File: config.mk
export PLATFORM = asap7
export DESIGN_NAME = pattern_generator
export DESIGN_NICKNAME = d
export VERILOG_FILES = /design/src/rtl/pattern_generator_pkg.sv /design/src/rtl/pattern_generator_bounce_tracker.sv /design/src/rtl/pattern_generator.sv
export SDC_FILE = /design/constraint.sdc
export NUM_CORES = 1
export LEC_CHECK = 0
export BUFFER_PORTS_ARGS = -buffer_cell BUFx2_ASAP7_75t_R
export CAP_MARGIN = 20
export CORE_ASPECT_RATIO = 1.4
export CORE_MARGIN = 1
export CORE_UTILIZATION = 30
export CORNER = TC
export CTS_CLUSTER_DIAMETER = 20
export DETAILED_ROUTE_END_ITERATION = 8
export PLACE_DENSITY_LB_ADDON = 0.12
export SKIP_CTS_REPAIR_TIMING = 1
export SLEW_MARGIN = 30
export SYNTH_ARGS = -nofsm -noshare
export SYNTH_HDL_FRONTEND = slang
export SYNTH_SLANG_ARGS = --single-unit
File: constraint.sdc
# times in ps, capacitances in fF
create_clock -name i_clk -period 362 [get_ports i_clk]
set_clock_uncertainty 15 [all_clocks]
set_input_delay 36.2 -clock i_clk [delete_from_list [all_inputs] [get_ports i_clk]]
set_output_delay 36.2 -clock i_clk [all_outputs]
set_load 1 [all_outputs]
File: src/rtl/pattern_generator_pkg.sv
// pattern_pkg: shared types and elaboration-time helpers for the 480p
// test-pattern source.
//   pattern_mode_t : the four selectable render modes (encoding = i_mode value)
//   DIR_POS/DIR_NEG: bouncing-square direction encoding
//   full()         : all-ones colour value for a given channel width
//   bg_blue()      : background blue (8'h8B scaled to the channel width)
//   bar_threshold(): left edge of colour bar k for a given active width
package pattern_pkg;

  typedef enum logic [1:0] {
    PM_SQUARE  = 2'd0,
    PM_BARS    = 2'd1,
    PM_CHECKER = 2'd2,
    PM_BOUNCE  = 2'd3
  } pattern_mode_t;

  localparam logic DIR_POS = 1'b1;
  localparam logic DIR_NEG = 1'b0;

  // Widest legal channel; the colour helpers return this width and callers
  // keep the low COLOUR_BITS bits.
  localparam int MAX_COLOUR_BITS = 12;

  function automatic logic [11:0] full(input int bits);
    return 12'hFFF >> (MAX_COLOUR_BITS - bits);
  endfunction

  function automatic logic [11:0] bg_blue(input int bits);
    return 12'h08B << (bits - 8);
  endfunction

  // Evaluated with constant arguments only, so no divider is built.
  function automatic int bar_threshold(input int k, input int h_res);
    return (k * h_res) / 8;
  endfunction

endpackage

File: src/rtl/pattern_generator_bounce_tracker.sv
// bounce_tracker: position and direction of the animated square.
// Moves SPEED pixels per axis on every new-frame pulse unless frozen; the
// square is kept fully inside the active area, clamping to the edge and
// reversing direction in the same update when it would touch or cross it.
//   i_clk    : pixel clock
//   i_rst    : synchronous active-high reset (returns square to centre, dirs +)
//   i_nf     : one-cycle new-frame pulse
//   i_freeze : holds the position while high
//   o_pos_x  : left edge of the square
//   o_pos_y  : top edge of the square
module bounce_tracker
  import pattern_pkg::*;
#(
  parameter int COORD_BITS = 10,
  parameter int H_RES      = 640,
  parameter int V_RES      = 480,
  parameter int SQ_SIZE    = 200,
  parameter int SPEED      = 2
) (
  input  logic                  i_clk,
  input  logic                  i_rst,
  input  logic                  i_nf,
  input  logic                  i_freeze,
  output logic [COORD_BITS-1:0] o_pos_x,
  output logic [COORD_BITS-1:0] o_pos_y
);

  // One extra bit so pos+SQ_SIZE+SPEED cannot wrap.
  localparam int W = COORD_BITS + 1;

  localparam logic [W-1:0]          SQ_W    = W'(SQ_SIZE);
  localparam logic [W-1:0]          SPD_W   = W'(SPEED);
  localparam logic [W-1:0]          H_W     = W'(H_RES);
  localparam logic [W-1:0]          V_W     = W'(V_RES);
  localparam logic [COORD_BITS-1:0] SPD_C   = COORD_BITS'(SPEED);
  localparam logic [COORD_BITS-1:0] X_MAX   = COORD_BITS'(H_RES - SQ_SIZE);
  localparam logic [COORD_BITS-1:0] Y_MAX   = COORD_BITS'(V_RES - SQ_SIZE);
  localparam logic [COORD_BITS-1:0] X_START = COORD_BITS'((H_RES - SQ_SIZE) / 2);
  localparam logic [COORD_BITS-1:0] Y_START = COORD_BITS'((V_RES - SQ_SIZE) / 2);

  logic [COORD_BITS-1:0] pos_x;
  logic [COORD_BITS-1:0] pos_y;
  logic                  dir_x;
  logic                  dir_y;

  // One axis update; returns {new_dir, new_pos}. In the non-clamping
  // forward branch pos+SPEED is below res, so the narrow add cannot wrap.
  function automatic logic [COORD_BITS:0] step(
    input logic [COORD_BITS-1:0] pos,
    input logic                  dir,
    input logic [W-1:0]          res,
    input logic [COORD_BITS-1:0] max_pos
  );
    logic [W-1:0] far_edge;
    far_edge = {1'b0, pos} + SQ_W + SPD_W;
    if (dir == DIR_POS) begin
      if (far_edge >= res) step = {DIR_NEG, max_pos};
      else                 step = {DIR_POS, pos + SPD_C};
    end else begin
      if (pos <= SPD_C)    step = {DIR_POS, {COORD_BITS{1'b0}}};
      else                 step = {DIR_NEG, pos - SPD_C};
    end
  endfunction

  always_ff @(posedge i_clk) begin
    if (i_rst) begin
      pos_x <= X_START;
      pos_y <= Y_START;
      dir_x <= DIR_POS;
      dir_y <= DIR_POS;
    end else if (i_nf && !i_freeze) begin
      {dir_x, pos_x} <= step(pos_x, dir_x, H_W, X_MAX);
      {dir_y, pos_y} <= step(pos_y, dir_y, V_W, Y_MAX);
    end
  end

  assign o_pos_x = pos_x;
  assign o_pos_y = pos_y;

endmodule

File: src/rtl/pattern_generator.sv
// pattern_generator: multi-mode test-pattern source for the 480p HDMI path.
// Two-stage pipeline: stage 1 registers a per-pixel colour classification
// plus the timing strobes, stage 2 turns the classification into colours.
// RGB, hsync, vsync and de all leave exactly 2 cycles after they enter.
// There is no handshake: every clock carries one pixel, and the strobes
// (i_hsync/i_vsync/i_de/i_nf) are sampled as level values on each edge.
//   i_clk, i_rst       : pixel clock, synchronous active-high reset
//   i_sx, i_sy         : current pixel coordinate
//   i_hsync/i_vsync/i_de: timing strobes, forwarded as o_* delayed 2 cycles
//   i_nf               : new-frame pulse; latches i_mode, advances the square
//   i_mode             : requested pattern (pattern_mode_t encoding)
//   i_freeze           : holds the bouncing-square position
//   o_r, o_g, o_b      : registered colour, 0 during blanking
//   o_mode             : mode currently being rendered
module pattern_generator
  import pattern_pkg::*;
#(
  parameter int COORD_BITS  = 10,
  parameter int COLOUR_BITS = 8,
  parameter int H_RES       = 640,
  parameter int V_RES       = 480,
  parameter int SQ_SIZE     = 200,
  parameter int SPEED       = 2,
  parameter int CHECK_SHIFT = 5
) (
  input  logic                   i_clk,
  input  logic                   i_rst,
  input  logic [COORD_BITS-1:0]  i_sx,
  input  logic [COORD_BITS-1:0]  i_sy,
  input  logic                   i_hsync,
  input  logic                   i_vsync,
  input  logic                   i_de,
  input  logic                   i_nf,
  input  logic [1:0]             i_mode,
  input  logic                   i_freeze,
  output logic [COLOUR_BITS-1:0] o_r,
  output logic [COLOUR_BITS-1:0] o_g,
  output logic [COLOUR_BITS-1:0] o_b,
  output logic                   o_hsync,
  output logic                   o_vsync,
  output logic                   o_de,
  output logic [1:0]             o_mode
);

  localparam int W = COORD_BITS + 1;

  localparam logic [11:0]            FULL12 = full(COLOUR_BITS);
  localparam logic [11:0]            BG12   = bg_blue(COLOUR_BITS);
  localparam logic [COLOUR_BITS-1:0] FULL_C = FULL12[COLOUR_BITS-1:0];
  localparam logic [COLOUR_BITS-1:0] BG_C   = BG12[COLOUR_BITS-1:0];

  localparam logic [COORD_BITS-1:0] SQ_X0 = COORD_BITS'((H_RES - SQ_SIZE) / 2);
  localparam logic [COORD_BITS-1:0] SQ_X1 = COORD_BITS'((H_RES + SQ_SIZE) / 2);
  localparam logic [COORD_BITS-1:0] SQ_Y0 = COORD_BITS'((V_RES - SQ_SIZE) / 2);
  localparam logic [COORD_BITS-1:0] SQ_Y1 = COORD_BITS'((V_RES + SQ_SIZE) / 2);
  localparam logic [W-1:0]          SQ_W  = W'(SQ_SIZE);

  pattern_mode_t         r_mode;
  logic [COORD_BITS-1:0] pos_x;
  logic [COORD_BITS-1:0] pos_y;

  bounce_tracker #(
    .COORD_BITS (COORD_BITS),
    .H_RES      (H_RES),
    .V_RES      (V_RES),
    .SQ_SIZE    (SQ_SIZE),
    .SPEED      (SPEED)
  ) u_bounce (
    .i_clk    (i_clk),
    .i_rst    (i_rst),
    .i_nf     (i_nf),
    .i_freeze (i_freeze),
    .o_pos_x  (pos_x),
    .o_pos_y  (pos_y)
  );

  // Mode only changes on the frame boundary so a frame is never torn.
  always_ff @(posedge i_clk) begin
    if (i_rst)     r_mode <= PM_SQUARE;
    else if (i_nf) r_mode <= pattern_mode_t'(i_mode);
  end

  assign o_mode = r_mode;

  // Classification: cls_rgb selects FULL per channel; cls_bg replaces a
  // zero blue channel with the background blue (square modes only).
  logic       in_static;
  logic       in_bounce;
  logic       chk_bit;
  logic [2:0] bar_k;
  logic [2:0] cls_rgb;
  logic       cls_bg;

  always_comb begin
    in_static = (i_sx >= SQ_X0) && (i_sx < SQ_X1) &&
                (i_sy >= SQ_Y0) && (i_sy < SQ_Y1);

    in_bounce = (i_sx >= pos_x) && ({1'b0, i_sx} < ({1'b0, pos_x} + SQ_W)) &&
                (i_sy >= pos_y) && ({1'b0, i_sy} < ({1'b0, pos_y} + SQ_W));

    chk_bit = i_sx[CHECK_SHIFT] ^ i_sy[CHECK_SHIFT];

    // Largest k whose left edge is at or left of sx; edges are constants.
    bar_k = 3'd0;
    for (int k = 1; k < 8; k++) begin
      if (i_sx >= COORD_BITS'(bar_threshold(k, H_RES))) bar_k = 3'(k);
    end

    cls_rgb = 3'b000;
    cls_bg  = 1'b0;
    case (r_mode)
      PM_SQUARE: begin
        cls_rgb = {3{in_static}};
        cls_bg  = ~in_static;
      end
      PM_BARS: begin
        cls_rgb = {~bar_k[1], ~bar_k[2], ~bar_k[0]};
      end
      PM_CHECKER: begin
        cls_rgb = {3{~chk_bit}};
      end
      PM_BOUNCE: begin
        cls_rgb = {3{in_bounce}};
        cls_bg  = ~in_bounce;
      end
      default: begin
        cls_rgb = 3'b000;
        cls_bg  = 1'b0;
      end
    endcase
  end

  // Stage 1: classification and strobes.
  logic       s1_hsync;
  logic       s1_vsync;
  logic       s1_de;
  logic [2:0] s1_rgb;
  logic       s1_bg;

  always_ff @(posedge i_clk) begin
    if (i_rst) begin
      s1_hsync <= 1'b0;
      s1_vsync <= 1'b0;
      s1_de    <= 1'b0;
      s1_rgb   <= 3'b000;
      s1_bg    <= 1'b0;
    end else begin
      s1_hsync <= i_hsync;
      s1_vsync <= i_vsync;
      s1_de    <= i_de;
      s1_rgb   <= cls_rgb;
      s1_bg    <= cls_bg;
    end
  end

  // Stage 2: colours, forced to 0 whenever the delayed de is low.
  always_ff @(posedge i_clk) begin
    if (i_rst) begin
      o_r     <= '0;
      o_g     <= '0;
      o_b     <= '0;
      o_hsync <= 1'b0;
      o_vsync <= 1'b0;
      o_de    <= 1'b0;
    end else begin
      o_hsync <= s1_hsync;
      o_vsync <= s1_vsync;
      o_de    <= s1_de;
      if (!s1_de) begin
        o_r <= '0;
        o_g <= '0;
        o_b <= '0;
      end else begin
        o_r <= s1_rgb[2] ? FULL_C : '0;
        o_g <= s1_rgb[1] ? FULL_C : '0;
        o_b <= s1_rgb[0] ? FULL_C : (s1_bg ? BG_C : '0);
      end
    end
  end

endmodule

File: asap7_excerpts/config.mk
# Some lines of asap7/config.mk
# A value set with ?= is a default, which the design's own settings replace.
export DONT_USE_CELLS          = *x1p*_ASAP7* *xp*_ASAP7*
export DONT_USE_CELLS          += SDF* ICG*
export PLACE_DENSITY ?= 0.60
export MIN_ROUTING_LAYER       ?= M2
export MIN_CLK_ROUTING_LAYER   ?= M4
export MAX_ROUTING_LAYER       ?= M7
File: asap7_excerpts/tech.lef
# Some lines of asap7/lef/asap7_tech_1x_201209.lef
LAYER M2
  TYPE ROUTING ;
  DIRECTION HORIZONTAL ;
  WIDTH 0.018 ;
  PITCH 0.045 0.036 ;
END M2
LAYER M3
  TYPE ROUTING ;
  DIRECTION VERTICAL ;
  PITCH 0.036 ;
  WIDTH 0.018 ;
END M3
LAYER M4
  TYPE ROUTING ;
  DIRECTION HORIZONTAL ;
  PITCH 0.048 ;
  WIDTH 0.024 ;
END M4
LAYER M5
  TYPE ROUTING ;
  DIRECTION VERTICAL ;
  PITCH 0.048 ;
  WIDTH 0.024 ;
END M5
LAYER M6
  TYPE ROUTING ;
  DIRECTION HORIZONTAL ;
  PITCH 0.064 ;
  WIDTH 0.032 ;
END M6
LAYER M7
  TYPE ROUTING ;
  DIRECTION VERTICAL ;
  PITCH 0.064 ;
  WIDTH 0.032 ;
  TYPE ROUTING ;
  DIRECTION VERTICAL ;
END M7
# Some lines of asap7/lef/asap7sc7p5t_28_R_1x_220121a.lef
SITE asap7sc7p5t
  CLASS CORE ;
  SIZE 0.054 BY 0.270 ;
END asap7sc7p5t
File: asap7_excerpts/setRC.tcl
# Some lines of asap7/setRC.tcl
# kohm/um and fF/um, for estimates until the routed wires are extracted.
set_layer_rc -layer M2 -resistance 4.62311E-02 -capacitance 1.84542E-01
set_layer_rc -layer M3 -resistance 3.63251E-02 -capacitance 1.53955E-01
set_layer_rc -layer M4 -resistance 2.03083E-02 -capacitance 1.89434E-01
set_layer_rc -layer M5 -resistance 1.93005E-02 -capacitance 1.71593E-01
set_layer_rc -layer M6 -resistance 1.18619E-02 -capacitance 1.76146E-01
set_layer_rc -layer M7 -resistance 1.25311E-02 -capacitance 1.47030E-01
set_wire_rc -signal -resistance 3.23151E-02 -capacitance 1.73323E-01
set_wire_rc -clock -resistance 5.13971E-02 -capacitance 1.44549E-01
File: asap7_excerpts/cells.lib
/* Parts of the Liberty data used for synthesis and timing (excerpt, values as in the source).
   Cells: for some kinds of gate, the type with the most total area after synthesis (run 1). Some
   cells of the worst setup path after synthesis (run 1) are included. Delay tables are given for
   some arcs of that path. Where several tables fit an arc's edges, the slowest sets its delay;
   tables that set no delay on this path are left out. The other tables are samples, cut to their
   first index points. All files have the units and conditions of the first. Everything else is left
   out. */
/* asap7/lib/NLDM/asap7sc7p5t_AO_RVT_TT_nldm_211120.lib.gz */
library (asap7sc7p5t_AO_RVT_TT_nldm_211120) {
  delay_model : table_lookup;
  capacitive_load_unit (1,ff);
  leakage_power_unit : "1pW";
  time_unit : "1ps";
  voltage_unit : "1V";
  nom_temperature : 25;
  nom_voltage : 0.7;
  operating_conditions (PVT_0P7V_25C) {
    process : 1;
    temperature : 25;
    voltage : 0.7;
  }
  lu_table_template (delay_template_7x7_x1) {
    variable_1 : input_net_transition;
    variable_2 : total_output_net_capacitance;
  }
  cell (AO21x1_ASAP7_75t_R) {
    area : 0.08748;
    leakage_power () {
      value : 121.333;
    }
    pin (Y) {
      direction : output;
      function : "(A1 * A2) + (B)";
      timing () {
        related_pin : "B";
        timing_sense : positive_unate;
        timing_type : combinational;
        when : "(!A1 * A2)";
        cell_fall (delay_template_7x7_x1) {
          index_1 ("5, 10, 20, 40, 80, 160, 320");
          index_2 ("0.72, 1.44, 2.88, 5.76, 11.52, 23.04, 46.08");
          values ( \
            "20.81, 23.8612, 29.1279, 38.7999, 57.5879, 94.9455, 169.559", \
            "22.0584, 25.1099, 30.3734, 40.0511, 58.8442, 96.2096, 170.819", \
            "24.6174, 27.6486, 32.9208, 42.6057, 61.4042, 98.7667, 173.379", \
            "28.9417, 32.0751, 37.433, 47.1668, 65.987, 103.329, 177.942", \
            "35.149, 38.4277, 43.9538, 53.8348, 72.8262, 110.203, 184.794", \
            "44.1108, 47.6239, 53.3742, 63.4855, 82.4563, 120.003, 194.66", \
            "57.3373, 61.3034, 67.5283, 77.9373, 96.9572, 134.506, 209.271" \
          );
        }
      }
    }
    pin (A1) {
      direction : input;
      capacitance : 0.556025;
      rise_capacitance : 0.556025;
      fall_capacitance : 0.547479;
    }
    pin (A2) {
      direction : input;
      capacitance : 0.57002;
      rise_capacitance : 0.57002;
      fall_capacitance : 0.56961;
    }
    pin (B) {
      direction : input;
      capacitance : 0.570737;
      rise_capacitance : 0.56451;
      fall_capacitance : 0.570737;
    }
  }
}
/* asap7/lib/NLDM/asap7sc7p5t_INVBUF_RVT_TT_nldm_220122.lib.gz */
library (asap7sc7p5t_INVBUF_RVT_TT_nldm_211120) {
  cell (BUFx2_ASAP7_75t_R) {
    area : 0.0729;
    leakage_power () {
      value : 136.426;
    }
    pin (Y) {
      direction : output;
      function : "A";
    }
    pin (A) {
      direction : input;
      capacitance : 0.534279;
      rise_capacitance : 0.534279;
      fall_capacitance : 0.53423;
    }
  }
}
/* asap7/lib/NLDM/asap7sc7p5t_SEQ_RVT_TT_nldm_220123.lib */
library (asap7sc7p5t_SEQ_RVT_TT_nldm_220123) {
  power_lut_template (passive_power_template_7x1) {
    variable_1 : input_transition_time;
  }
  cell (DFFHQNx1_ASAP7_75t_R) {
    area : 0.2916;
    leakage_power () {
      value : 229.737;
    }
    pin (QN) {
      direction : output;
      function : "IQN";
    }
    pin (CLK) {
      direction : input;
      capacitance : 0.474736;
      rise_capacitance : 0.474467;
      fall_capacitance : 0.474736;
      internal_power () {
        when : "(!D * !QN)";
        fall_power (passive_power_template_7x1) {
          index_1 ("5, 10");
          values ( \
            "0.573837, 0.570405" \
          );
        }
      }
    }
    pin (D) {
      direction : input;
      capacitance : 0.558822;
      rise_capacitance : 0.558822;
      fall_capacitance : 0.555706;
    }
    ff (IQN,IQNN) {
      clocked_on : "CLK";
      next_state : "!D";
    }
  }
}
/* asap7/lib/NLDM/asap7sc7p5t_SIMPLE_RVT_TT_nldm_211120.lib.gz */
library (asap7sc7p5t_SIMPLE_RVT_TT_nldm_211120) {
  lu_table_template (delay_template_7x7_x1) {
    variable_1 : input_net_transition;
    variable_2 : total_output_net_capacitance;
  }
  cell (AND2x2_ASAP7_75t_R) {
    area : 0.08748;
    leakage_power () {
      value : 149.786;
    }
    pin (Y) {
      direction : output;
      function : "(A * B)";
    }
    pin (A) {
      direction : input;
      capacitance : 0.483326;
      rise_capacitance : 0.483326;
      fall_capacitance : 0.470103;
    }
    pin (B) {
      direction : input;
      capacitance : 0.526322;
      rise_capacitance : 0.526025;
      fall_capacitance : 0.526322;
    }
  }
  cell (OR4x1_ASAP7_75t_R) {
    area : 0.10206;
    pin (Y) {
      direction : output;
      function : "(A) + (B) + (C) + (D)";
      timing () {
        related_pin : "B";
        timing_sense : positive_unate;
        timing_type : combinational;
        cell_fall (delay_template_7x7_x1) {
          index_1 ("5, 10, 20, 40, 80, 160, 320");
          index_2 ("0.72, 1.44, 2.88, 5.76, 11.52, 23.04, 46.08");
          values ( \
            "34.338, 38.4063, 45.0185, 56.0514, 75.7499, 113.464, 188.187", \
            "35.3552, 39.434, 46.0291, 57.0658, 76.7878, 114.492, 189.221", \
            "37.5363, 41.6042, 48.1986, 59.2439, 78.9521, 116.69, 191.4", \
            "42.1769, 46.2311, 52.866, 63.899, 83.5631, 121.275, 196.013", \
            "49.3899, 53.6617, 60.4896, 71.8317, 91.7006, 129.451, 204.191", \
            "60.6361, 65.0833, 72.185, 83.6649, 103.801, 142.077, 216.887", \
            "78.3083, 83.2131, 90.7215, 102.581, 122.955, 161.18, 236.412" \
          );
        }
      }
    }
    pin (A) {
      direction : input;
      capacitance : 0.596175;
      rise_capacitance : 0.596175;
      fall_capacitance : 0.592498;
    }
    pin (B) {
      direction : input;
      capacitance : 0.551855;
      rise_capacitance : 0.541074;
      fall_capacitance : 0.551855;
    }
    pin (C) {
      direction : input;
      capacitance : 0.547777;
      rise_capacitance : 0.537029;
      fall_capacitance : 0.547777;
    }
    pin (D) {
      direction : input;
      capacitance : 0.567232;
      rise_capacitance : 0.554792;
      fall_capacitance : 0.567232;
    }
  }
}
Yosys cells after proc, flatten, opt, wreduce, memory -nomap -nowiden:

Index checks and enable logic that the tools add are counted.
W data, S select, Z words.

* add/sub/neg operators: 8
* $lt $le $gt $ge: 19
* equal/unequal tests: 3
* muxes and demuxes: 19
* bitwise gates (word level): 8
* reductions and logical operators: 10

Operator list (number)
* $mux W11: 6
* $ge A10 B8 Y1 const B: 4
* $mux W8: 4
* $ge A10 B9 Y1 const B: 3
* $add A10 B8 Y11 const B: 2
* $add A11 B2 Y11 const B: 2
* $lt A10 B11 Y1: 2
* $add A10 B2 Y10 const B: 2
* $ge A10 B10 Y1: 2
* $le A10 B2 Y1 const B: 2
* $lt A10 B9 Y1 const B: 2
* $sub A10 B2 Y10 const B: 2
* $mux W3: 6
* $pmux W3 S4: 1
* $ge A11 B10 Y1 const B: 1
* $ge A11 B9 Y1 const B: 1
* $ge A10 B10 Y1 const B: 1
* $ge A10 B7 Y1 const B: 1
* $logic_and A1 B1 Y1: 7
* $not A1 Y1: 7
* $eq A2 B2 Y1 const B: 2
* $eq A2 B1 Y1 const B: 1
* $logic_not A2 Y1: 1
* $pmux W1 S2: 1
* other kinds (4): 4

* register bits after elaboration: 58
* bits of input ports: 29
* output and inout bits: 29
* logic and storage cells: 83

Logic depth before layout (Yosys ltp):

Gate-level depths: netlist (run 1).

* depth in word-level cells: 10
* depth in mapped cells: 9
* depth with buffers taken out: 7

Cells and area by module:

A second synthesis (run 1) with hierarchy kept.

* cells, all modules: 461
* area, all modules: 52.196 µm²

Modules (own cells, without submodules)
* pattern_generator: instances 1, cells an instance 258, area each 27.964 µm², seq. area each 4.666 µm²
* bounce_tracker: instances 1, cells an instance 203, area each 24.232 µm², seq. area each 5.832 µm²

Worst setup path after synthesis (run 1):

No wires, ideal clock.

* path kind: register to register
* start: register u_bounce.pos_x[4], in the netlist u_bounce.o_pos_x[4]
* end: register s1_rgb[0]
* library setup time: 17.1 ps
* arrival: 277.7 ps
* required time: 329.9 ps
* setup slack: 52.2 ps
* cell stages (with the launch flop): 10
* path buffers: 2
* period minus slack after synthesis: 309.8 ps
* cell sequence: DFFHQNx1 -> BUFx6f -> BUFx12f -> OR4x1 -> AND2x2 -> AO32x1 -> AO21x1 -> AOI211x1 -> AO31x2 -> AO21x2

* word-level cells in the longest chain between the ends: 6
* elaborated cells on any way between the ends: 7
* classes of those cells: add/sub (1); order compare (2); mux (1); reduce/logical (3)

Ends and longest elaborated chain
* start, declared: line pattern_generator_bounce_tracker.sv:41 `logic [COORD_BITS-1:0] pos_x;`
* start signal, assigned: line pattern_generator_bounce_tracker.sv:72 `{dir_x, pos_x} <= step(pos_x, dir_x, H_W, X_MAX);`
* $add A10 B8 Y11: line pattern_generator.sv:98 `in_bounce = (i_sx >= pos_x) && ({1'b0, i_sx} < ({1'b0, pos_x} + SQ_W)) &&`
* $lt A10 B11 Y1: line pattern_generator.sv:98
* $logic_and A1 B1 Y1 * (2 in series): line pattern_generator.sv:98
* $logic_and A1 B1 Y1 *: line pattern_generator.sv:99 `(i_sy >= pos_y) && ({1'b0, i_sy} < ({1'b0, pos_y} + SQ_W));`
* $pmux W3 S4 *: line pattern_generator.sv:111 `case (r_mode)`
* end signal, assigned: line pattern_generator.sv:151 `s1_rgb <= cls_rgb;`
* end, declared: line pattern_generator.sv:137 `logic [2:0] s1_rgb;`

Every way passes the cells marked *; elsewhere a longest branch is shown, timed or not.
A chain may end at the register's enable or synchronous reset.

Final worst setup path (run 1):

* start: register u_bounce.pos_y[3], in the netlist u_bounce.o_pos_y[3]
* end: register u_bounce.pos_y[8], in the netlist u_bounce.o_pos_y[8]

* word-level cells in the longest chain between the ends: 5
* elaborated cells on any way between the ends: 9
* classes of those cells: add/sub (4); order compare (2); mux (3)

Ends and longest elaborated chain
* start, declared: line pattern_generator_bounce_tracker.sv:42 `logic [COORD_BITS-1:0] pos_y;`
* start signal, assigned: line pattern_generator_bounce_tracker.sv:73 `{dir_y, pos_y} <= step(pos_y, dir_y, V_W, Y_MAX);`
* $add A10 B8 Y11: line pattern_generator_bounce_tracker.sv:55 `far_edge = {1'b0, pos} + SQ_W + SPD_W;`
* $add A11 B2 Y11: line pattern_generator_bounce_tracker.sv:55
* $ge A11 B9 Y1: line pattern_generator_bounce_tracker.sv:57 `if (far_edge >= res) step = {DIR_NEG, max_pos};`
* $mux W11: line pattern_generator_bounce_tracker.sv:57
* $mux W11 *: line pattern_generator_bounce_tracker.sv:56 `if (dir == DIR_POS) begin`

Marks and branches as above.

Cells and area after synthesis (run 1), for the excerpt's cell types:

Cells by type
* DFFHQNx1: number 36, area 10.498 µm²
* AO21x1: number 37, area 3.237 µm²
* BUFx2: number 44, area 3.208 µm²
* AND2x2: number 27, area 2.362 µm²
* OR4x1: number 8, area 0.816 µm²
* other types (37): number 295, area 31.245 µm²
* total: number 447, area 51.365 µm²

Worst setup path after synthesis (run 1), arc by arc:

No wires, ideal clock.

* path kind: register to register
* launch clock arrival: 0.0 ps

Arc by arc
* DFFHQNx1: timing arc CLK->QN, transitions rise->fall, input transition 0.0 ps, load 1.20 fF, arc delay 47.2 ps
* BUFx6f: timing arc A->Y, transitions fall->fall, input transition 22.9 ps, load 7.36 fF, arc delay 25.4 ps
* BUFx12f: timing arc A->Y, transitions fall->fall, input transition 13.3 ps, load 6.77 fF, arc delay 19.7 ps
* OR4x1: timing arc B->Y, transitions fall->fall, input transition 9.2 ps, load 1.68 fF, arc delay 40.4 ps
* AND2x2: timing arc B->Y, transitions fall->fall, input transition 20.8 ps, load 1.92 fF, arc delay 25.7 ps
* AO32x1: timing arc B1->Y, transitions fall->fall, input transition 11.6 ps, load 0.57 fF, arc delay 29.3 ps
* AO21x1: timing arc B->Y, transitions fall->fall, input transition 11.0 ps, load 0.96 fF, arc delay 23.3 ps
* AOI211x1: timing arc C->Y, transitions fall->rise, input transition 11.5 ps, load 1.10 fF, arc delay 16.2 ps
* AO31x2: timing arc A1->Y, transitions rise->rise, input transition 24.0 ps, load 2.78 fF, arc delay 29.3 ps
* AO21x2: timing arc A1->Y, transitions rise->rise, input transition 19.5 ps, load 0.56 fF, arc delay 21.3 ps

* arrival: 277.7 ps
* required time: 329.9 ps
* setup slack: 52.2 ps

==> run_results.csv, run 1 <==
group,metric,value,unit
power_and_ir_drop,switching_share,30.6,%
power_and_ir_drop,power_density,6350,nW/um^2
synth,synth_compound_area_share,33.9,%
power_and_ir_drop,ir_drop,0.00201,V
synth,yosys_warnings,1,
final_layout,layout-drive-gt1-share,43.5,%
synth,synth_area,51.4,um^2
place,post-place-ws,23.0,ps
setup_path,startpoint_type,"flip-flop",
route,drc,0,
setup_path,crit_path_max_fanout,9,
hold_path,hold_depth,2,
synth,synthFlopType,"DFFHQNx1",
setup_path,r2r-end,"u_bounce.o_pos_y[8]$_SDFFE_PP0P_",
setup_path,r2r_cells,7,
timing,setup_viol,0,
die,die_height,17.5,um
synth,synthCells,447,
setup_path,cp-end-kind,"flip-flop",
cts,cts_buffers,5,
timing,clock.fmax,2.94,GHz
synth,synth.ff_latch_count,36,
place,dp_hpwl,962,um
hold_path,hold_path.class,"in2reg",
synth,yosysTopAreaCell,"DFFHQNx1",
final_layout,final-seq-area,10.5,um^2
cts,htreeDepth,2,
power_and_ir_drop,combPwrFrac,33.5,%
outcome,status,"finished clean",
setup_path,r2r-start,"u_bounce.o_pos_y[3]$_SDFFE_PP1P_",
setup_path,r2r_slack,21,ps
global_routing,grt_use_m4,1.30,%
die,core,170,um^2
global_routing,gr-usage-m3,15.4,%
global_routing,first_global_vias,3847,
route,drt_iter0_markers,129,
hold_path,hold_start,"i_nf",
route,routed_wl,1230,um
die,rows,57,
synth,synth_cell_type_count,42,
setup_path,cpMostUsedCell,"OR3x1",
setup_path,cpPeakStageDelay,84,ps
timing,fin_tns_setup,0,ps
power_and_ir_drop,power_switching,112,uW
global_routing,grt_max_degree,19,
die,die_w,13.1,um
synth,synthTopCellsByArea,"DFFHQNx1 (20%), AO21x1 (6.3%), BUFx2 (6.2%)",
timing,relSlewSlack,67.4,%
route,ant_nets,0,
route,vias_per_cell,6.93,
place,place.gp.congestion,0.522,
cts,clk_path_buf_depth,2,
cts,cts_sinks,36,
place,dpl.cell_count,585,
die,fp.dieArea,228,um^2
synth,synth-async-reset-ratio,0,%
cts,cts_root_buf,"BUFx4",
synth,synth_xor_area_share,6.56,%
synth,syn_avg_cell_area,0.115,um^2
setup_path,critical_path_class,"reg2reg",
synth,synth-seq-area-share,20.4,%
synth,synth_top_area_share,20.4,%
timing,drv_slew,0,
synth,synth_comb_area_leader,"compound AO/OA/AOI/OAI gates",
run,drv_cap,0,
final_layout,instances_no_fill,599,
power_and_ir_drop,p_clk_share,29.8,%
cts,clk_pin_slew,23,ps
final_layout,multi_input_area,33.7,um^2
timing,fin_crit_sh,94.1,%
global_routing,grtUsagem2,12.3,%
setup_path,worstPathCellList,"OR3x1 > OR3x1 > OR2x2 > NOR2x1 > XNOR2x2 > AO221x1 > OA211x2",
place,io_buffer_count,55,
final_layout,diodes,0,
timing,holdWs,9.59,ps
global_routing,grt_pass1_wl,1880,um
cts,insertion_delay,57,ps
global_routing,grt-ovfl-total,0,
setup_path,arrival,380,ps
timing,hold_violations,0,
timing,tightestPinTransition,104,ps
route,drt_first_pass_iters,3,
global_routing,gr-max-usage-layer,"M3",
die,start_util,30.3,%
synth,synthesis.nets,476,
final_layout,nets,513,
route,vias,4153,
timing,rsz0062_at_grt,"no",
final_layout,syn_to_final_growth,12.3,%
setup_path,required,401,ps
cts,cts_tree,"built",
synth,synth-adder-area-share,2.04,%
die,io_pins,58,
synth,synth-simple-area-share,23.2,%
power_and_ir_drop,power.internal,254,uW
timing,fin_crit,341,ps
global_routing,track_usage,6.45,%
setup_path,critPathSlowestCell,"DFFHQNx1",
hold_path,hold_end,"o_mode[0]$_SDFFE_PP0P_",
route,wl_per_cell,2.05,um
power_and_ir_drop,p_leak,51.3,nW
final_layout,fillers,883,
timing,final.setup.worst_slack,21.3,ps
power_and_ir_drop,power_frac_seq,36.7,%
worst max-delay path by stage:
stage                                      from                          endpoint  slack [ps]  cells past startpoint
6_report       u_bounce.o_pos_y[3]$_SDFFE_PP1P_  u_bounce.o_pos_y[8]$_SDFFE_PP0P_          21                      7
5_1_grt        u_bounce.o_pos_y[3]$_SDFFE_PP1P_  u_bounce.o_pos_y[8]$_SDFFE_PP0P_          13                      7
4_1_cts        u_bounce.o_pos_y[3]$_SDFFE_PP1P_  u_bounce.o_pos_y[8]$_SDFFE_PP0P_          21                      7
3_5_place_dp   u_bounce.o_pos_x[4]$_SDFFE_PP1P_  u_bounce.o_pos_x[8]$_SDFFE_PP0P_          23                      8
3_3_place_gp   u_bounce.o_pos_x[4]$_SDFFE_PP1P_  u_bounce.o_pos_x[8]$_SDFFE_PP0P_          25                      8
2_1_floorplan  u_bounce.o_pos_x[4]$_SDFFE_PP1P_              s1_rgb[0]$_SDFF_PP0_          52                      9
layer usage:
layer	up-vias	part of all wire, %	routed length, um
M7	-	0	0
M6	0	0	0
M5	0	3.6	44
M4	55	3.8	47
M3	151	57	702
M2	2303	35	430
M1	1644	-	-
per-stage QoR:
stage / cell area, um^2 / power, mW / utilization [%]
after floorplan: 51.4 / 0.241 / -
after global placement: 56.0 / 0.261 / 33.0
after detailed placement: 56.0 / 0.261 / 33.0
after CTS: 57.2 / 0.368 / 33.8
after global routing: 57.7 / 0.379 / 34.0
final: 57.7 / 0.366 / 34.0
registers in the layout (all words and copies together), names as in the netlist:
signal and flops:
u_bounce.o_pos_x 9, u_bounce.o_pos_y 9, s1_rgb 3, o_b 2, o_mode 2, o_de 1, o_g 1, o_hsync 1
o_r 1, o_vsync 1, s1_bg 1, s1_de 1, s1_hsync 1, s1_vsync 1, u_bounce.dir_x 1, u_bounce.dir_y 1
power groups by stage:
stage	clock (mW)	combinational, mW	sequential, mW
6_report	0.109	0.123	0.134
5_1_grt	0.115	0.129	0.135
4_1_cts	0.112	0.122	0.135
3_5_place_dp	0	0.121	0.139
3_3_place_gp	0	0.121	0.139
2_1_floorplan	0	0.107	0.134
cells in the mapped netlist, types with 7 or more instances:
| cell | n |
|---|---|
| AO21x1 | 37 |
| AO22x1 | 8 |
| OA211x2 | 19 |
| AND4x1 | 7 |
| OR3x1 | 23 |
| INVx1 | 49 |
| BUFx2 | 44 |
| OAI21x1 | 8 |
| OA21x2 | 16 |
| AND3x1 | 13 |
| DFFHQNx1 | 36 |
| NOR2x1 | 16 |
| XOR2x2 | 7 |
| XNOR2x2 | 14 |
| AOI21x1 | 7 |
| OR2x2 | 11 |
| BUFx6f | 7 |
| MAJx2 | 8 |
| AO32x1 | 8 |
| NAND2x1 | 19 |
| AND2x2 | 27 |
| OR4x1 | 8 |
| AO221x1 | 17 |
cells in the final DEF (no fill, tap or decap), drive strengths merged, types with 13 or more instances in the layout:
cell type	synthesis	layout
AND2	27	27
AND3	13	13
AO21	40	40
AO221	17	17
BUF	57	94
DFFHQN	36	36
INV	50	51
NAND2	19	19
NOR2	16	16
OA21	16	16
OA211	19	19
OR3	23	23
XNOR2	14	14
worst max-delay path, delay by kind of cell (launching register included):
kind	cells	cell delay [ps]
AOI/OAI and AO/OA	2	63
xor gates and xnor gates	1	35
DFF	1	84
and+or+nand+nor	4	138
area by class of cell:
type | count | share of cell area [%]
timing repair buffer | 87 | 11.7
clock inverter | 1 | 0.126
tap | 114 | 5.76
clock buffer | 7 | 2.00
inverter | 50 | 3.82
sequential | 36 | 18.2
multi-input combinational | 304 | 58.4
cells by family after synthesis:
group / count (synthesis)
AO/OA/AOI/OAI: 145
buffers and inverters: 107
flip-flops: 36
AND/OR/NAND/NOR: 130
adder cells (fa/ha/maj): 8
XOR/XNOR: 21
No activity file was read; power rests on OpenSTA's default activity.
==> run 2: changes to the inputs <==
CORE_UTILIZATION = 50   (was 30)
==> run 2 against run 1 <==
Register-to-register slack improved by 2 ps. Cell count decreased by 4.7%. Combinational power about the same. First-iteration DRC count increased by 7.0%. Sequential power about the same. Non-clock buffer count decreased by 2. Power decreased by 2.7%. Largest cell class unchanged. Highest routed layer unchanged.
==> run_results.csv, run 2 (synthesized netlist as in run 1, its figures left out) <==
group,metric,value,unit
final_layout,fillers,616,
cts,cts_tree,"built",
final_layout,nets,511,
cts,cts_root_buf,"BUFx4",
setup_path,cp-startpoint,"u_bounce.o_pos_x[3]$_SDFFE_PP1P_",
global_routing,grt_max_degree,19,
setup_path,r2r_cells,7,
timing,fin_tns_setup,0,ps
place,place.gp.congestion,0.561,
route,vias,4131,
power_and_ir_drop,p_leak,51.0,nW
die,die_w,10.6,um
route,drt_first_pass_iters,4,
setup_path,critical_path_class,"reg2reg",
hold_path,hold_start,"i_nf",
setup_path,startpoint_type,"flip-flop",
timing,rsz0062_at_grt,"no",
power_and_ir_drop,power_switching,107,uW
route,drc,0,
timing,relSlewSlack,61.8,%
power_and_ir_drop,power.total,356,uW
setup_path,cp-end-kind,"flip-flop",
place,dp_hpwl,845,um
cts,clk_path_buf_depth,2,
setup_path,r2r-start,"u_bounce.o_pos_x[3]$_SDFFE_PP1P_",
setup_path,crit_path_max_fanout,11,
die,rows,44,
route,ant_nets,0,
global_routing,grt_pass1_wl,1730,um
die,die_height,14.0,um
route,drt_iter0_markers,138,
timing,clock.fmax,2.95,GHz
power_and_ir_drop,switching_share,30.1,%
outcome,status,"finished clean",
global_routing,track_usage,8.86,%
cts,clk_pin_slew,22,ps
die,start_util,50.7,%
power_and_ir_drop,power.internal,249,uW
final_layout,diodes,0,
hold_path,hold_path.class,"in2reg",
die,fp.dieArea,148,um^2
timing,hold_violations,0,
power_and_ir_drop,power_frac_seq,37.6,%
cts,cts_sinks,36,
setup_path,arrival,376,ps
setup_path,critPathSlowestCell,"DFFHQNx1",
power_and_ir_drop,ir_drop,0.00194,V
timing,fin_crit_sh,93.6,%
power_and_ir_drop,p_clk_share,28.2,%
route,routed_wl,1080,um
cts,cts_buffers,5,
final_layout,layout-drive-gt1-share,43.3,%
final_layout,layout_commonest_cell,"BUFx2",
final_layout,syn_to_final_growth,10.4,%
timing,tightestPinTransition,122,ps
timing,drv_slew,0,
timing,setup_viol,0,
run,drv_cap,0,
power_and_ir_drop,power_density,6280,nW/um^2
timing,fin_crit,339,ps
setup_path,r2r_slack,23,ps
cts,htreeDepth,2,
hold_path,hold_end,"o_mode[0]$_SDFFE_PP0P_",
cts,insertion_delay,55,ps
route,wl_per_cell,1.89,um
place,io_buffer_count,55,
final_layout,layout_common_cells,"BUFx2 (62), INVx1 (49), AO21x1 (37), DFFHQNx1 (36), AND2x2 (27)",
hold_path,hold_depth,2,
setup_path,cpMostUsedCell,"AOI211x1",
setup_path,worstPathCellList,"OA31x2 > XNOR2x2 > OA211x2 > AOI211x1 > AOI211x1 > AO31x2 > AO21x2",
setup_path,cpPeakStageDelay,95,ps
route,vias_per_cell,7.23,
global_routing,grt-ovfl-total,0,
setup_path,required,400,ps
die,core,101,um^2
setup_path,r2r-end,"s1_rgb[0]$_SDFF_PP0_",
global_routing,first_global_vias,3849,
power_and_ir_drop,combPwrFrac,34.1,%
die,io_pins,58,
## run 2: cell types whose count changed in the layout (fill, tap and decap cells not counted)
cell    delta
BUFx4f     +1
BUFx3      -3
BUFx2      +1
BUFx10     -1
BUFx6f     +1
INVx3      -1
## run 2: layout make-up
class	count	area (um^2)	share of cell area [%]
clock buffers	8	1.14	2.01
inverters	50	2.20	3.88
multi-input cells	304	33.7	59.4
flip-flops and latches	36	10.5	18.5
well taps	88	2.57	4.52
repair buffers	85	6.60	11.6
## run 2: how the worst max path moves through the flow
stage / end / slack, ps / cells past startpoint
2_1_floorplan: s1_rgb[0]$_SDFF_PP0_ / 52 / 9
5_1_grt: s1_rgb[1]$_SDFF_PP0_ / 17 / 7
4_1_cts: s1_rgb[0]$_SDFF_PP0_ / 25 / 7
6_report: s1_rgb[0]$_SDFF_PP0_ / 23 / 7
3_5_place_dp: s1_bg$_SDFF_PP0_ / 27 / 7
3_3_place_gp: s1_bg$_SDFF_PP0_ / 26 / 7
## run 2: metal layers
| layer | up-vias | track usage [%] | wire, um |
|---|---|---|---|
| M1 | 1640 | - | - |
| M2 | 2238 | 16.0 | 357 |
| M3 | 202 | 22.0 | 618 |
| M4 | 51 | 1.48 | 56 |
| M5 | 0 | 2.53 | 48 |
| M6 | 0 | 0 | 0 |
| M7 | - | 0 | 0 |
## run 2: worst max-delay path: cells and delay by family, from the launching register on
| kind | cells | cell delay, ps |
|---|---|---|
| AOI/OAI and AO/OA | 6 | 184 |
| xor gates and xnor gates | 1 | 40 |
| DFF | 1 | 95 |
## run 2: power groups by stage
stage / Sequential [mW] / Clock [mW] / Combinational [mW]
6_report: 0.134 / 0.101 / 0.122
5_1_grt: 0.135 / 0.106 / 0.127
4_1_cts: 0.134 / 0.102 / 0.120
3_5_place_dp: 0.139 / 0 / 0.120
3_3_place_gp: 0.139 / 0 / 0.119
2_1_floorplan: 0.134 / 0 / 0.107
## run 2: per-stage QoR
step	setup WS, ps	hold slack (ps)	cell area [um^2]	utilization [%]	std cells
finish	23.3	10.2	56.7	56.0	571
global route	16.7	8.90	56.7	56.0	571
CTS	24.8	-18.6	56.3	55.5	565
detailed placement	26.5	30.9	55.1	54.4	557
global placement	26.2	30.4	55.1	54.4	557
floorplan	52.2	27.2	51.4	-	447
==> run 3: changes to the inputs <==
CORE_ASPECT_RATIO = unset   (was 1.4)
==> run 3 against run 2 <==
Sequential cell count unchanged. Register-to-register slack improved by 3 ps. Sequential share of layout area increased by 0.35 points. Routed wire length decreased by 4.0%. Power decreased by 9.4%. First-iteration DRC count decreased by 32%. Clock power decreased by 32%. Critical path depth increased by 1. Sequential power about the same. Cell count decreased by 2.8%. Largest power group unchanged.
==> run_results.csv, run 3 (synthesized netlist as in run 1, its figures left out) <==
group,metric,value,unit
outcome,status,"finished clean",
setup_path,startpoint_type,"flip-flop",
place,place_area,54.6,um^2
route,ant_nets,0,
place,post-place-ws,25.6,ps
die,die_height,12.1,um
final_layout,final-seq-area,10.5,um^2
setup_path,arrival,365,ps
global_routing,grt_pass1_wl,1670,um
global_routing,grt_max_degree,19,
route,vias,4063,
final_layout,layout_commonest_cell,"BUFx2",
timing,hold_violations,0,
route,drc,0,
timing,fin_crit_sh,92.7,%
die,core,101,um^2
hold_path,hold_path.class,"in2reg",
power_and_ir_drop,p_leak,49.9,nW
final_layout,layout_common_cells,"BUFx2 (67), INVx1 (49), AO21x1 (37), DFFHQNx1 (36), AND2x2 (27)",
power_and_ir_drop,power_density,5800,nW/um^2
die,die_w,12.1,um
final_layout,design_area,55.7,um^2
route,routed_wl,1040,um
final_layout,syn_to_final_growth,8.37,%
place,place.gp.congestion,0.529,
route,vias_per_cell,7.32,
timing,fin_tns_setup,0,ps
global_routing,grt-ovfl-total,0,
final_layout,fillers,571,
final_layout,multi_input_area,33.7,um^2
timing,final.setup.worst_slack,26.5,ps
die,start_util,50.9,%
die,fp.dieArea,147,um^2
place,io_buffer_count,55,
cts,clk_pin_slew,34,ps
final_layout,nets,510,
die,rows,37,
cts,cts_root_buf,"BUFx2",
route,wl_per_cell,1.87,um
route,drt_first_pass_iters,4,
final_layout,layout-drive-gt1-share,43.0,%
setup_path,critical_path_class,"reg2reg",
timing,tightestPinTransition,113,ps
timing,drv_slew,0,
global_routing,track_usage,8.42,%
run,drv_cap,0,
place,dp_hpwl,797,um
power_and_ir_drop,ir_drop,0.00239,V
timing,clock.fmax,2.98,GHz
die,io_pins,58,
cts,htreeDepth,2,
final_layout,diodes,0,
setup_path,required,392,ps
route,drt_iter0_markers,94,
setup_path,cp-end-kind,"flip-flop",
timing,setup_viol,0,
cts,clk_path_buf_depth,2,
timing,fin_crit,335,ps
cts,insertion_delay,53,ps
cts,cts_buffers,5,
global_routing,first_global_vias,3701,
timing,rsz0062_at_grt,"no",
cts,cts_sinks,36,
setup_path,crit_path_max_fanout,11,
timing,relSlewSlack,64.8,%
cts,cts_tree,"built",
-- run 3: cell types whose count changed in the layout (fill, tap and decap cells not counted), sizes merged --
| cell | change |
|---|---|
| BUF | -2 |
-- run 3: layout make-up --
cell class / instances / share of cell area [%]
Tap cell: 74 / 3.88
Sequential cell: 36 / 18.9
Timing Repair Buffer: 84 / 11.6
Multi-Input combinational cell: 304 / 60.6
Clock buffer: 7 / 1.15
Inverter: 50 / 3.95
-- run 3: power breakdown --
part	total (mW)	leakage (nW)	switching (mW)	internal, mW
combinational	0.120	41.2	0.0573	0.0631
sequential	0.134	7.98	0.00879	0.125
clock	0.0684	0.716	0.0400	0.0284
-- run 3: worst paths after layout --
kind / startpoint / depth (start not counted) / slack [ps] / endpoint
min reg2reg: s1_hsync$_SDFF_PP0_ / 1 / 30 / o_hsync$_SDFF_PP0_
max: u_bounce.o_pos_x[4]$_SDFFE_PP1P_ / 8 / 27 / u_bounce.o_pos_x[8]$_SDFFE_PP0P_
min: i_rst / 3 / 12 / o_vsync$_SDFF_PP0_
max reg2reg: u_bounce.o_pos_x[4]$_SDFFE_PP1P_ / 8 / 27 / u_bounce.o_pos_x[8]$_SDFFE_PP0P_
-- run 3: routing by layer --
metal  wire length [um]  GRT usage, %  vias up
M7                    0             0        -
M6                    0             0        0
M5                   25          2.03        0
M4                   76          1.88       20
M3                  517          17.6      179
M2                  418          19.3     2227
M1                    -             -     1637
-- run 3: stage by stage --
stage / power, mW / utilization, % / hold WS, ps / instances
6_report: 0.323 / 55.2 / 12.0 / 555
5_1_grt: 0.333 / 55.2 / 9.60 / 555
4_1_cts: 0.323 / 54.7 / -18.9 / 549
3_5_place_dp: 0.258 / 54.1 / 30.9 / 542
3_3_place_gp: 0.257 / 54.1 / 31.1 / 542
2_1_floorplan: 0.241 / - / 27.2 / 447
-- run 3: worst max-delay path, stage by stage, from the launching register on --
cell and delay [ps]:
DFFHQNx1 92, BUFx3 40, AND4x1 38, AND2x2 30, AND3x1 33, XNOR2x2 28, AOI22x1 10, AO221x1 32
INVx1 9
